`src/rtl/mem_ctrl_pipe.sv`:
```
// Single-port memory controller: valid/ready requests, byte strobes, RD_LAT-deep read pipeline,
// post-reset clear and out-of-range errors. Define MEM_CTRL_PARITY_EN for per-lane parity and par_inj.
module mem_ctrl_pipe #(
   parameter int DATA_W = 8,
   parameter int ADDR_W = 8,
   parameter int DEPTH  = 256,
   parameter int RD_LAT = 1
) (
   input  logic                  clk,
   input  logic                  reset_n,
   input  logic                  req_valid,
   output logic                  req_ready,
   input  logic                  req_rd_wr,
   input  logic [ADDR_W-1:0]     req_addr,
   input  logic [DATA_W-1:0]     req_wdata,
   input  logic [DATA_W/8-1:0]   req_wstrb,
`ifdef MEM_CTRL_PARITY_EN
   input  logic                  par_inj,
`endif
   output logic                  rsp_valid,
   output logic [DATA_W-1:0]     rsp_data,
   output logic                  rsp_err,
   output logic                  init_done
);

   localparam int NB = DATA_W / 8;
`ifdef MEM_CTRL_PARITY_EN
   localparam int MEM_W = DATA_W + NB;
`else
   localparam int MEM_W = DATA_W;
`endif
   localparam logic [ADDR_W:0] DEPTH_W = (ADDR_W + 1)'(DEPTH);

   localparam logic [0:0] ST_INIT = 1'b0;
   localparam logic [0:0] ST_RUN  = 1'b1;

   logic [0:0]        state;
   logic [ADDR_W:0]   clr_cnt;
   logic              clr_active;
   logic              accept;
   logic              in_range;
   logic              rd_acc;
   logic              wr_acc;
   logic              rd_err;
   logic [MEM_W-1:0]  cur_word;
   logic [MEM_W-1:0]  new_word;

   logic [MEM_W-1:0]  mem [DEPTH];

   logic [RD_LAT-1:0] pipe_v;
   logic [RD_LAT-1:0] pipe_e;
   logic [DATA_W-1:0] pipe_d [RD_LAT];

   assign req_ready  = (state == ST_RUN);
   assign init_done  = (state == ST_RUN);
   assign clr_active = (state == ST_INIT) && (clr_cnt != DEPTH_W);
   assign accept     = req_valid && req_ready;
   assign in_range   = ({1'b0, req_addr} < DEPTH_W);
   assign rd_acc     = accept && req_rd_wr;
   assign wr_acc     = accept && !req_rd_wr && in_range;
   assign cur_word   = mem[req_addr];

   // Merge enabled lanes into the stored word; disabled lanes keep their old bytes.
   always_comb begin
      // NOTE: every combinationally assigned signal gets a full default first, so no path leaves it unassigned and no latch is inferred.
      new_word = cur_word;
      for (int i = 0; i < NB; i++) begin
         if (req_wstrb[i]) begin
            new_word[8*i +: 8] = req_wdata[8*i +: 8];
`ifdef MEM_CTRL_PARITY_EN
            new_word[DATA_W + i] = ^req_wdata[8*i +: 8];
`endif
         end
      end
`ifdef MEM_CTRL_PARITY_EN
      new_word[DATA_W] = new_word[DATA_W] ^ par_inj;
`endif
   end

   always_comb begin
      rd_err = !in_range;
`ifdef MEM_CTRL_PARITY_EN
      for (int i = 0; i < NB; i++) begin
         if (in_range && ((^cur_word[8*i +: 8]) != cur_word[DATA_W + i])) begin
            rd_err = 1'b1;
         end
      end
`endif
   end

   // Clear counter runs one step past DEPTH-1 so the hand-over to RUN lands DEPTH cycles after release.
   always_ff @(posedge clk) begin
      // NOTE: state registers use non-blocking assignments so every flop samples pre-edge values.
      if (!reset_n) begin
         state   <= ST_INIT;
         clr_cnt <= '0;
      end else if (state == ST_INIT) begin
         if (clr_cnt == DEPTH_W) begin
            state <= ST_RUN;
         end else begin
            clr_cnt <= clr_cnt + 1'b1;
         end
      end
   end

   // NOTE: the storage array has no reset branch; it is zeroed word by word by the INIT sweep instead.
   always_ff @(posedge clk) begin
      if (reset_n) begin
         if (clr_active) begin
            mem[clr_cnt[ADDR_W-1:0]] <= '0;
         end else if (wr_acc) begin
            mem[req_addr] <= new_word;
         end
      end
   end

   always_ff @(posedge clk) begin
      if (!reset_n) begin
         pipe_v <= '0;
         pipe_e <= '0;
         for (int i = 0; i < RD_LAT; i++) begin
            pipe_d[i] <= '0;
         end
      end else begin
         pipe_v[0] <= rd_acc;
         pipe_e[0] <= rd_acc && rd_err;
         pipe_d[0] <= (rd_acc && in_range) ? cur_word[DATA_W-1:0] : '0;
         for (int i = 1; i < RD_LAT; i++) begin
            pipe_v[i] <= pipe_v[i-1];
            pipe_e[i] <= pipe_e[i-1];
            pipe_d[i] <= pipe_d[i-1];
         end
      end
   end

   assign rsp_valid = pipe_v[RD_LAT-1];
   assign rsp_err   = pipe_e[RD_LAT-1];
   assign rsp_data  = pipe_d[RD_LAT-1];

endmodule

```
`config.mk`:
```
export PLATFORM = asap7
export DESIGN_NAME = mem_ctrl_pipe
export DESIGN_NICKNAME = d
export VERILOG_FILES = /design/src/rtl/mem_ctrl_pipe.sv
export SDC_FILE = /design/constraint.sdc
export NUM_CORES = 2
export LEC_CHECK = 0
export BUFFER_PORTS_ARGS = -buffer_cell BUFx2_ASAP7_75t_R
export CORE_ASPECT_RATIO = 0.8
export CORE_MARGIN = 1
export CORE_UTILIZATION = 55
export CORNER = BC
export CTS_CLUSTER_SIZE = 40
export DETAILED_ROUTE_END_ITERATION = 8
export PLACE_DENSITY = 0.73
export SETUP_SLACK_MARGIN = 40.0
export SYNTH_ARGS = -nofsm -noshare
export SYNTH_HDL_FRONTEND = slang
export SYNTH_SLANG_ARGS = --single-unit
```
`constraint.sdc`:
```
# times in ps, capacitances in fF
create_clock -name clk -period 790 [get_ports clk]
set_input_delay 0 -clock clk [delete_from_list [all_inputs] [get_ports clk]]
set_output_delay 0 -clock clk [all_outputs]
set_load 3 [all_outputs]
```
`asap7_excerpts/config.mk`:
```
# Some lines of asap7/config.mk
# A value set with ?= is a default, which the design's own settings replace.
export DONT_USE_CELLS          = *x1p*_ASAP7* *xp*_ASAP7*
export DONT_USE_CELLS          += SDF* ICG*
export IO_PLACER_H             ?= M4
export IO_PLACER_V             ?= M5
export PLACE_DENSITY ?= 0.60
export MIN_ROUTING_LAYER       ?= M2
export MIN_CLK_ROUTING_LAYER   ?= M4
export MAX_ROUTING_LAYER       ?= M7
```
`asap7_excerpts/tech.lef`:
```
# Some lines of asap7/lef/asap7_tech_1x_201209.lef
LAYER M2
  TYPE ROUTING ;
  DIRECTION HORIZONTAL ;
  WIDTH 0.018 ;
  PITCH 0.045 0.036 ;
END M2
LAYER M3
  TYPE ROUTING ;
  DIRECTION VERTICAL ;
  PITCH 0.036 ;
  WIDTH 0.018 ;
END M3
LAYER M4
  TYPE ROUTING ;
  DIRECTION HORIZONTAL ;
  PITCH 0.048 ;
  WIDTH 0.024 ;
END M4
LAYER M5
  TYPE ROUTING ;
  DIRECTION VERTICAL ;
  PITCH 0.048 ;
  WIDTH 0.024 ;
END M5
LAYER M6
  TYPE ROUTING ;
  DIRECTION HORIZONTAL ;
  PITCH 0.064 ;
  WIDTH 0.032 ;
END M6
LAYER M7
  TYPE ROUTING ;
  DIRECTION VERTICAL ;
  PITCH 0.064 ;
  WIDTH 0.032 ;
  TYPE ROUTING ;
  DIRECTION VERTICAL ;
END M7
# Some lines of asap7/lef/asap7sc7p5t_28_R_1x_220121a.lef
SITE asap7sc7p5t
  CLASS CORE ;
  SIZE 0.054 BY 0.270 ;
END asap7sc7p5t
```
`asap7_excerpts/setRC.tcl`:
```
# Some lines of asap7/setRC.tcl
# Resistance in kohm and capacitance in fF, per um of wire. Final timing uses extracted values instead.
set_layer_rc -layer M2 -resistance 4.62311E-02 -capacitance 1.84542E-01
set_layer_rc -layer M3 -resistance 3.63251E-02 -capacitance 1.53955E-01
set_layer_rc -layer M4 -resistance 2.03083E-02 -capacitance 1.89434E-01
set_layer_rc -layer M5 -resistance 1.93005E-02 -capacitance 1.71593E-01
set_layer_rc -layer M6 -resistance 1.18619E-02 -capacitance 1.76146E-01
set_layer_rc -layer M7 -resistance 1.25311E-02 -capacitance 1.47030E-01
set_wire_rc -signal -resistance 3.23151E-02 -capacitance 1.73323E-01
set_wire_rc -clock -resistance 5.13971E-02 -capacitance 1.44549E-01
```
`asap7_excerpts/cells.lib`:
```
/* Excerpt of the cell library that the flow read, with its values unchanged. It holds, for a
   selection of cell families, the type with the most instances after synthesis. Some cells of the
   worst setup path after synthesis are included. Delay tables are given for some arcs of that path.
   All files have the units and conditions of the first. Other cells, attributes and tables are
   omitted. */
/* asap7/lib/NLDM/asap7sc7p5t_AO_RVT_FF_nldm_211120.lib.gz */
library (asap7sc7p5t_AO_RVT_FF_nldm_211120) {
  delay_model : table_lookup;
  capacitive_load_unit (1,ff);
  leakage_power_unit : "1pW";
  time_unit : "1ps";
  voltage_unit : "1V";
  nom_temperature : 0;
  nom_voltage : 0.77;
  operating_conditions (PVT_0P77V_0C) {
    process : 1;
    temperature : 0;
    voltage : 0.77;
  }
  cell (AO21x1_ASAP7_75t_R) {
    area : 0.08748;
    leakage_power () {
      value : 82.0151;
    }
    pin (Y) {
      direction : output;
      function : "(A1 * A2) + (B)";
      max_capacitance : 46.08;
    }
    pin (A1) {
      direction : input;
      capacitance : 0.620008;
    }
    pin (A2) {
      direction : input;
      capacitance : 0.634173;
    }
    pin (B) {
      direction : input;
      capacitance : 0.634463;
    }
  }
}
/* asap7/lib/NLDM/asap7sc7p5t_INVBUF_RVT_FF_nldm_220122.lib.gz */
library (asap7sc7p5t_INVBUF_RVT_FF_nldm_211120) {
  lu_table_template (delay_template_7x7_x1) {
    variable_1 : input_net_transition;
    variable_2 : total_output_net_capacitance;
  }
  cell (BUFx3_ASAP7_75t_R) {
    area : 0.08748;
    pin (Y) {
      direction : output;
      function : "A";
      max_capacitance : 92.16;
      timing () {
        related_pin : "A";
        timing_sense : positive_unate;
        timing_type : combinational;
        cell_fall (delay_template_7x7_x1) {
          index_1 ("5, 10, 20, 40, 80, 160, 320");
          index_2 ("1.44, 2.88, 5.76, 11.52, 23.04, 46.08, 92.16");
          values ( \
            "12.1753, 13.7857, 16.5021, 21.2998, 30.376, 48.2728, 83.9723", \
            "13.7892, 15.4008, 18.1104, 22.91, 31.9999, 49.9048, 85.5989", \
            "16.8735, 18.4813, 21.196, 26.0084, 35.091, 52.977, 88.6855", \
            "21.4569, 23.1935, 26.0286, 30.9357, 40.0614, 57.9568, 93.6266", \
            "27.9178, 29.7985, 32.795, 37.8172, 47.0131, 64.9496, 100.498", \
            "36.7644, 38.8452, 42.1467, 47.4446, 56.6964, 74.5096, 110.114", \
            "49.6091, 51.953, 55.6697, 61.3955, 71.0156, 88.8578, 124.479" \
          );
        }
      }
    }
    pin (A) {
      direction : input;
      capacitance : 0.693513;
    }
  }
}
/* asap7/lib/NLDM/asap7sc7p5t_SIMPLE_RVT_FF_nldm_211120.lib.gz */
library (asap7sc7p5t_SIMPLE_RVT_FF_nldm_250407) {
  lu_table_template (delay_template_7x7) {
    variable_1 : input_net_transition;
    variable_2 : total_output_net_capacitance;
  }
  cell (NOR2x1_ASAP7_75t_R) {
    area : 0.08748;
    cell_leakage_power : 45.8729;
    leakage_power () {
      value : 45.8729;
    }
    pin (Y) {
      direction : output;
      function : "(!A * !B)";
      max_capacitance : 46.08;
      timing () {
        related_pin : "B";
        timing_sense : negative_unate;
        timing_type : combinational;
        cell_fall (delay_template_7x7) {
          index_1 ("5, 10, 20, 40, 80, 160, 320");
          index_2 ("0.72, 1.44, 2.88, 5.76, 11.52, 23.04, 46.08");
          values ( \
            "5.76459, 7.58798, 11.061, 17.8188, 31.1867, 57.8425, 111.108", \
            "7.09374, 9.07232, 12.5792, 19.3799, 32.7821, 59.4597, 112.744", \
            "8.81029, 11.4265, 15.6103, 22.5113, 35.9617, 62.696, 115.993", \
            "11.1162, 14.5169, 20.0074, 28.5541, 42.3803, 69.1332, 122.453", \
            "14.1667, 18.6409, 25.8586, 37.1815, 54.4579, 82.1005, 135.469", \
            "18.2503, 24.149, 33.5791, 48.4299, 71.3225, 106.142, 161.47", \
            "23.5388, 31.4111, 43.8414, 63.4648, 93.5587, 139.744, 209.659" \
          );
        }
      }
    }
    pin (A) {
      direction : input;
      capacitance : 1.08944;
    }
    pin (B) {
      direction : input;
      capacitance : 1.10419;
    }
  }
}
/* asap7/lib/NLDM/asap7sc7p5t_SEQ_RVT_FF_nldm_220123.lib */
library (asap7sc7p5t_SEQ_RVT_FF_nldm_220123) {
  cell (DFFHQNx1_ASAP7_75t_R) {
    area : 0.2916;
    leakage_power () {
      value : 150.698;
    }
    pin (QN) {
      direction : output;
      function : "IQN";
      max_capacitance : 46.08;
    }
    pin (CLK) {
      direction : input;
      capacitance : 0.52201;
    }
    pin (D) {
      direction : input;
      capacitance : 0.62135;
    }
    ff (IQN,IQNN) {
      clocked_on : "CLK";
      next_state : "!D";
    }
  }
}
```
==> Cells and area after synthesis, for the excerpt's cell types <==
{ "synth_cells_by_type": {"columns": ["cell", "count", "total_area_um2"], "rows": [
  ["AO21x1", 2939, 257.104],
  ["DFFHQNx1", 2067, 602.737],
  ["NOR2x1", 1963, 171.723],
  ["BUFx3", 152, 13.297],
  ["types not in the excerpt (38)", 5823, 556.489],
  ["total", 12944, 1601.351]
]} }

==> Cell delays on the worst setup path before layout <==
Ideal clock, no wire load.
{ "synth_launch": {"kind": "register -> register", "launch_clock_arrival_ps": 0.0} }
{ "synth_arcs": {"columns": ["cell", "pins", "edges", "in_slew_ps", "fanout", "load_fF", "arc_delay_ps"], "rows": [
  ["DFFHQNx1", "CLK -> QN", "rise -> fall", 0.0, 1, 0.69, 30.6],
  ["BUFx3", "A -> Y", "fall -> fall", 12.7, 8, 6.22, 19.3],
  ["INVx2", "A -> Y", "fall -> rise", 13.6, 7, 7.20, 15.5],
  ["AND4x1", "A -> Y", "rise -> rise", 23.7, 2, 1.27, 25.7],
  ["BUFx3", "A -> Y", "rise -> rise", 13.9, 10, 6.65, 19.5],
  ["OA21x2", "A1 -> Y", "rise -> rise", 16.5, 6, 4.48, 24.0],
  ["OR2x2", "A -> Y", "rise -> rise", 17.5, 1, 0.69, 16.8],
  ["BUFx3", "A -> Y", "rise -> rise", 6.0, 7, 9.56, 20.0],
  ["BUFx3", "A -> Y", "rise -> rise", 22.1, 10, 11.04, 25.6],
  ["NOR2x1", "B -> Y", "rise -> fall", 25.2, 8, 8.41, 30.3],
  ["BUFx3", "A -> Y", "fall -> fall", 47.2, 10, 6.72, 28.1],
  ["AND2x2", "B -> Y", "fall -> fall", 15.5, 7, 4.42, 21.6],
  ["AO21x1", "A1 -> Y", "fall -> fall", 14.4, 1, 0.62, 16.7]
]} }
{ "synth_capture": {"arrival_time_ps": 293.8, "required_time_ps": 782.2, "path_slack_ps": 488.4} }

==> out/results.ini <==
[run_status]
outcome = finished with violations
violations = max-slew violations

[grt]
grt_pass1_wl_mm = 66.1
gr-total-overflow = 0
grt_pass1_vias = 104000
grt.total_usage = 0.170
grt_max_degree = 118

[critical_path]
crit_fanout = 88
critPathBufInv = 4
worstSetupStartpointType = primary input
arrival_ps = 665
path_common_cell = BUFx6f
crit_chain = BUFx8, BUFx6f, BUFx6f, OA211x2, OR4x1, AO33x2, OR3x1, AND4x2, BUFx6f, AO221x1
end_kind = register
slowest_delay_ps = 66
critPathTopFamily = compound AO/OA/AOI/OAI gates
critPathRequiredTime_ps = 873
path_class = primary input to register
critPathSlowestCell = OA211x2

[logic_synthesis]
syn_inst = 12900
ys_seq_area_frac = 0.376
syn_avg_cell_area_um2 = 0.124
ys_async_sr_fraction = 0
synth_nets = 13000
synth-seq-cells = 2067
synth_warnings = 1
ys_types = 42
syn_area_um2 = 1600
dominantRegCellSynth = DFFHQNx1

[timing]
slew_headroom = -0.132
finalHoldViolCount = 0
min_period_ps = 582
worst_slew_pin_slew_ps = 362
finalCritPeriodShare = 0.737
fmax_mhz = 1720
rsz0062_at_grt = false
drv_slew = 82
finClkSkew_ps = 18.9
setup_slack_ps = 208
finalSetupTns_ps = 0
final-setup-viol-count = 0

[routing]
antenna_left = 0
drt_iter0_drc = 4129
wire_per_inst_um = 3.69
routed-via-count = 124000
dr.pass1.iters = 5
drc = 0
wirelength_mm = 46.8
vias_per_cell = 9.74

[run]
max_cap_viol_count = 0

[cts]
ctsResizeCount = 0
max-clock-path-buffers = 3
cts_hold_buf = 58
numCtsBuffers = 100
cts_setup_buffers = 0
cts_sinks = 2067
cts_tree = built
clock_latency_ps = 98
clk_pin_slew_ps = 20
clockRootBuffer = BUFx16f
cts-htree-levels = 3

[final_layout]
syn_to_final_growth_pct = 0.280
antenna_cells = 0
mostFrequentLayoutCell = AO21x1
final_cell_mix = AO21x1 (2939), DFFHQNx1 (2067), NOR2x1 (1961), NAND2x1 (1049), INVx1 (766)
nets = 12100
fillers = 13800
seq_area_um2 = 603
drive_above_1_share = 0.190
multi_input_area_um2 = 871

[power]
p_int_w = 0.00682
p_clk_frac = 0.378
swShare = 0.260
power.leakage_nw = 972
power_switching_w = 0.00239
seqPwrFrac = 0.464
combinationalPowerShare = 0.158
p_per_area_nw_per_um2 = 5740
peakVddDrop_mv = 3.13

[die]
core_um2 = 2900
die_w_um = 62.3
die_area_um2 = 3130
num_io_pins = 33
die_y_um = 50.3
initial_utilization = 0.553
rows = 178

[placed_design]
dp_slack_ps = 223
numPortBuffers = 31
gp_congestion = 0.617
dp_hpwl_mm = 27.7

[hold_path]
hp-class = primary input to register

[power by group through the flow]
stage / registers (W) / clock network (W) / logic [W]
floorplan: 0.00438 / 0 / 0.00122
global placement: 0.00439 / 0 / 0.00140
detailed placement: 0.00439 / 0 / 0.00140
CTS: 0.00428 / 0.00347 / 0.00142
global route: 0.00428 / 0.00357 / 0.00149
finish: 0.00427 / 0.00349 / 0.00145
[through the flow]
step           hold WS [ps]  std cells  utilization  total power (W)  cell area, um^2
2_1_floorplan          16.4      12900            -          0.00559             1600
3_3_place_gp           33.0      12400        0.533          0.00578             1540
3_5_place_dp           33.5      12400        0.533          0.00580             1540
4_1_cts              0.0319      12700        0.554          0.00916             1600
5_1_grt                15.0      12700        0.554          0.00934             1610
6_report               18.5      12700        0.554          0.00921             1610
[flip-flops by register name, indices dropped and copies added (netlist names)]
| register | flops |
|---|---|
| clr_cnt | 9 |
| init_done | 1 |
| mem | 2048 |
| pipe_d | 8 |
| rsp_valid | 1 |
[layer usage]
metal / vias up / global-route usage / wire (um)
M1: 43000 / - / -
M2: 67100 / 0.406 / 15100
M3: 12400 / 0.330 / 21400
M4: 972 / 0.0732 / 9060
M5: 56 / 0.0263 / 1190
M6: 2 / 0.00175 / 107
M7: - / 0 / 2
[synth_stat cells (4+ instances only)]
library cell | count | area share
AO21x1 | 2939 | 0.16
DFFHQNx1 | 2067 | 0.38
NOR2x1 | 1963 | 0.11
NAND2x1 | 1049 | 0.057
BUFx2 | 1030 | 0.047
INVx1 | 769 | 0.021
OA211x2 | 708 | 0.052
AO221x1 | 475 | 0.043
AND2x2 | 408 | 0.022
OA22x2 | 258 | 0.023
OR2x2 | 225 | 0.012
OR4x1 | 158 | 0.010
BUFx3 | 152 | 0.0083
AND3x1 | 140 | 0.0076
AOI211x1 | 124 | 0.014
OA21x2 | 87 | 0.0055
OAI21x1 | 62 | 0.0045
AO33x2 | 59 | 0.0054
OR3x1 | 54 | 0.0029
BUFx6f | 32 | 0.0029
OA33x2 | 32 | 0.0029
NOR2x2 | 25 | 0.0023
AO32x1 | 19 | 0.0014
BUFx4f | 16 | 0.0012
AO31x2 | 13 | 0.0019
OR5x1 | 12 | 0.00087
AND4x1 | 11 | 0.00070
OA221x2 | 10 | 0.0015
AND2x4 | 9 | 0.00082
AOI21x1 | 9 | 0.00066
AO222x2 | 7 | 0.00076
AND4x2 | 5 | 0.00036
AND5x1 | 4 | 0.00029
OA31x2 | 4 | 0.00055
[cells by family (layout without fill, tap and decap cells)]
kind of cell | count (synthesis) | in the layout | share of synthesized area
xor gates and xnor gates | 1 | 1 | 0.000100
AOI/OAI and AO/OA | 4809 | 4809 | 0.318
DFF | 2067 | 2067 | 0.376
other | 1 | 1 | 0.0000273
and+or+nand+nor | 4065 | 4065 | 0.225
buffers and inverters | 2001 | 1211 | 0.0804
[tightest hold or removal path: cells and delay by family]
kind	cells	cell delay, ps
AND/OR/NAND/NOR	1	40
buffers and inverters	3	38
AO/OA/AOI/OAI	2	44
[layout make-up]
class                           count  share of cell area
Tap cell                          536             0.00973
Multi-Input combinational cell   8875               0.542
Inverter                          771              0.0212
Tie cell                            1           0.0000272
Clock buffer                      161              0.0335
Timing Repair Buffer              259              0.0165
Clock inverter                     20             0.00130
Sequential cell                  2067               0.375
[worst paths after layout]
kind                                            start               endpoint  slack (ps)  cells after the start
worst min-delay path                     req_wdata[0]  mem[250][0]$_DFFE_PP_          19                      6
worst max-delay path                      req_addr[0]   mem[19][0]$_DFFE_PP_         208                     10
worst min register to register  mem[171][6]$_DFFE_PP_  mem[171][6]$_DFFE_PP_          46                      2
worst max register to register   init_done$_SDFF_PN0_  mem[195][7]$_DFFE_PP_         264                      7
Power figures use the tool's default switching activity.
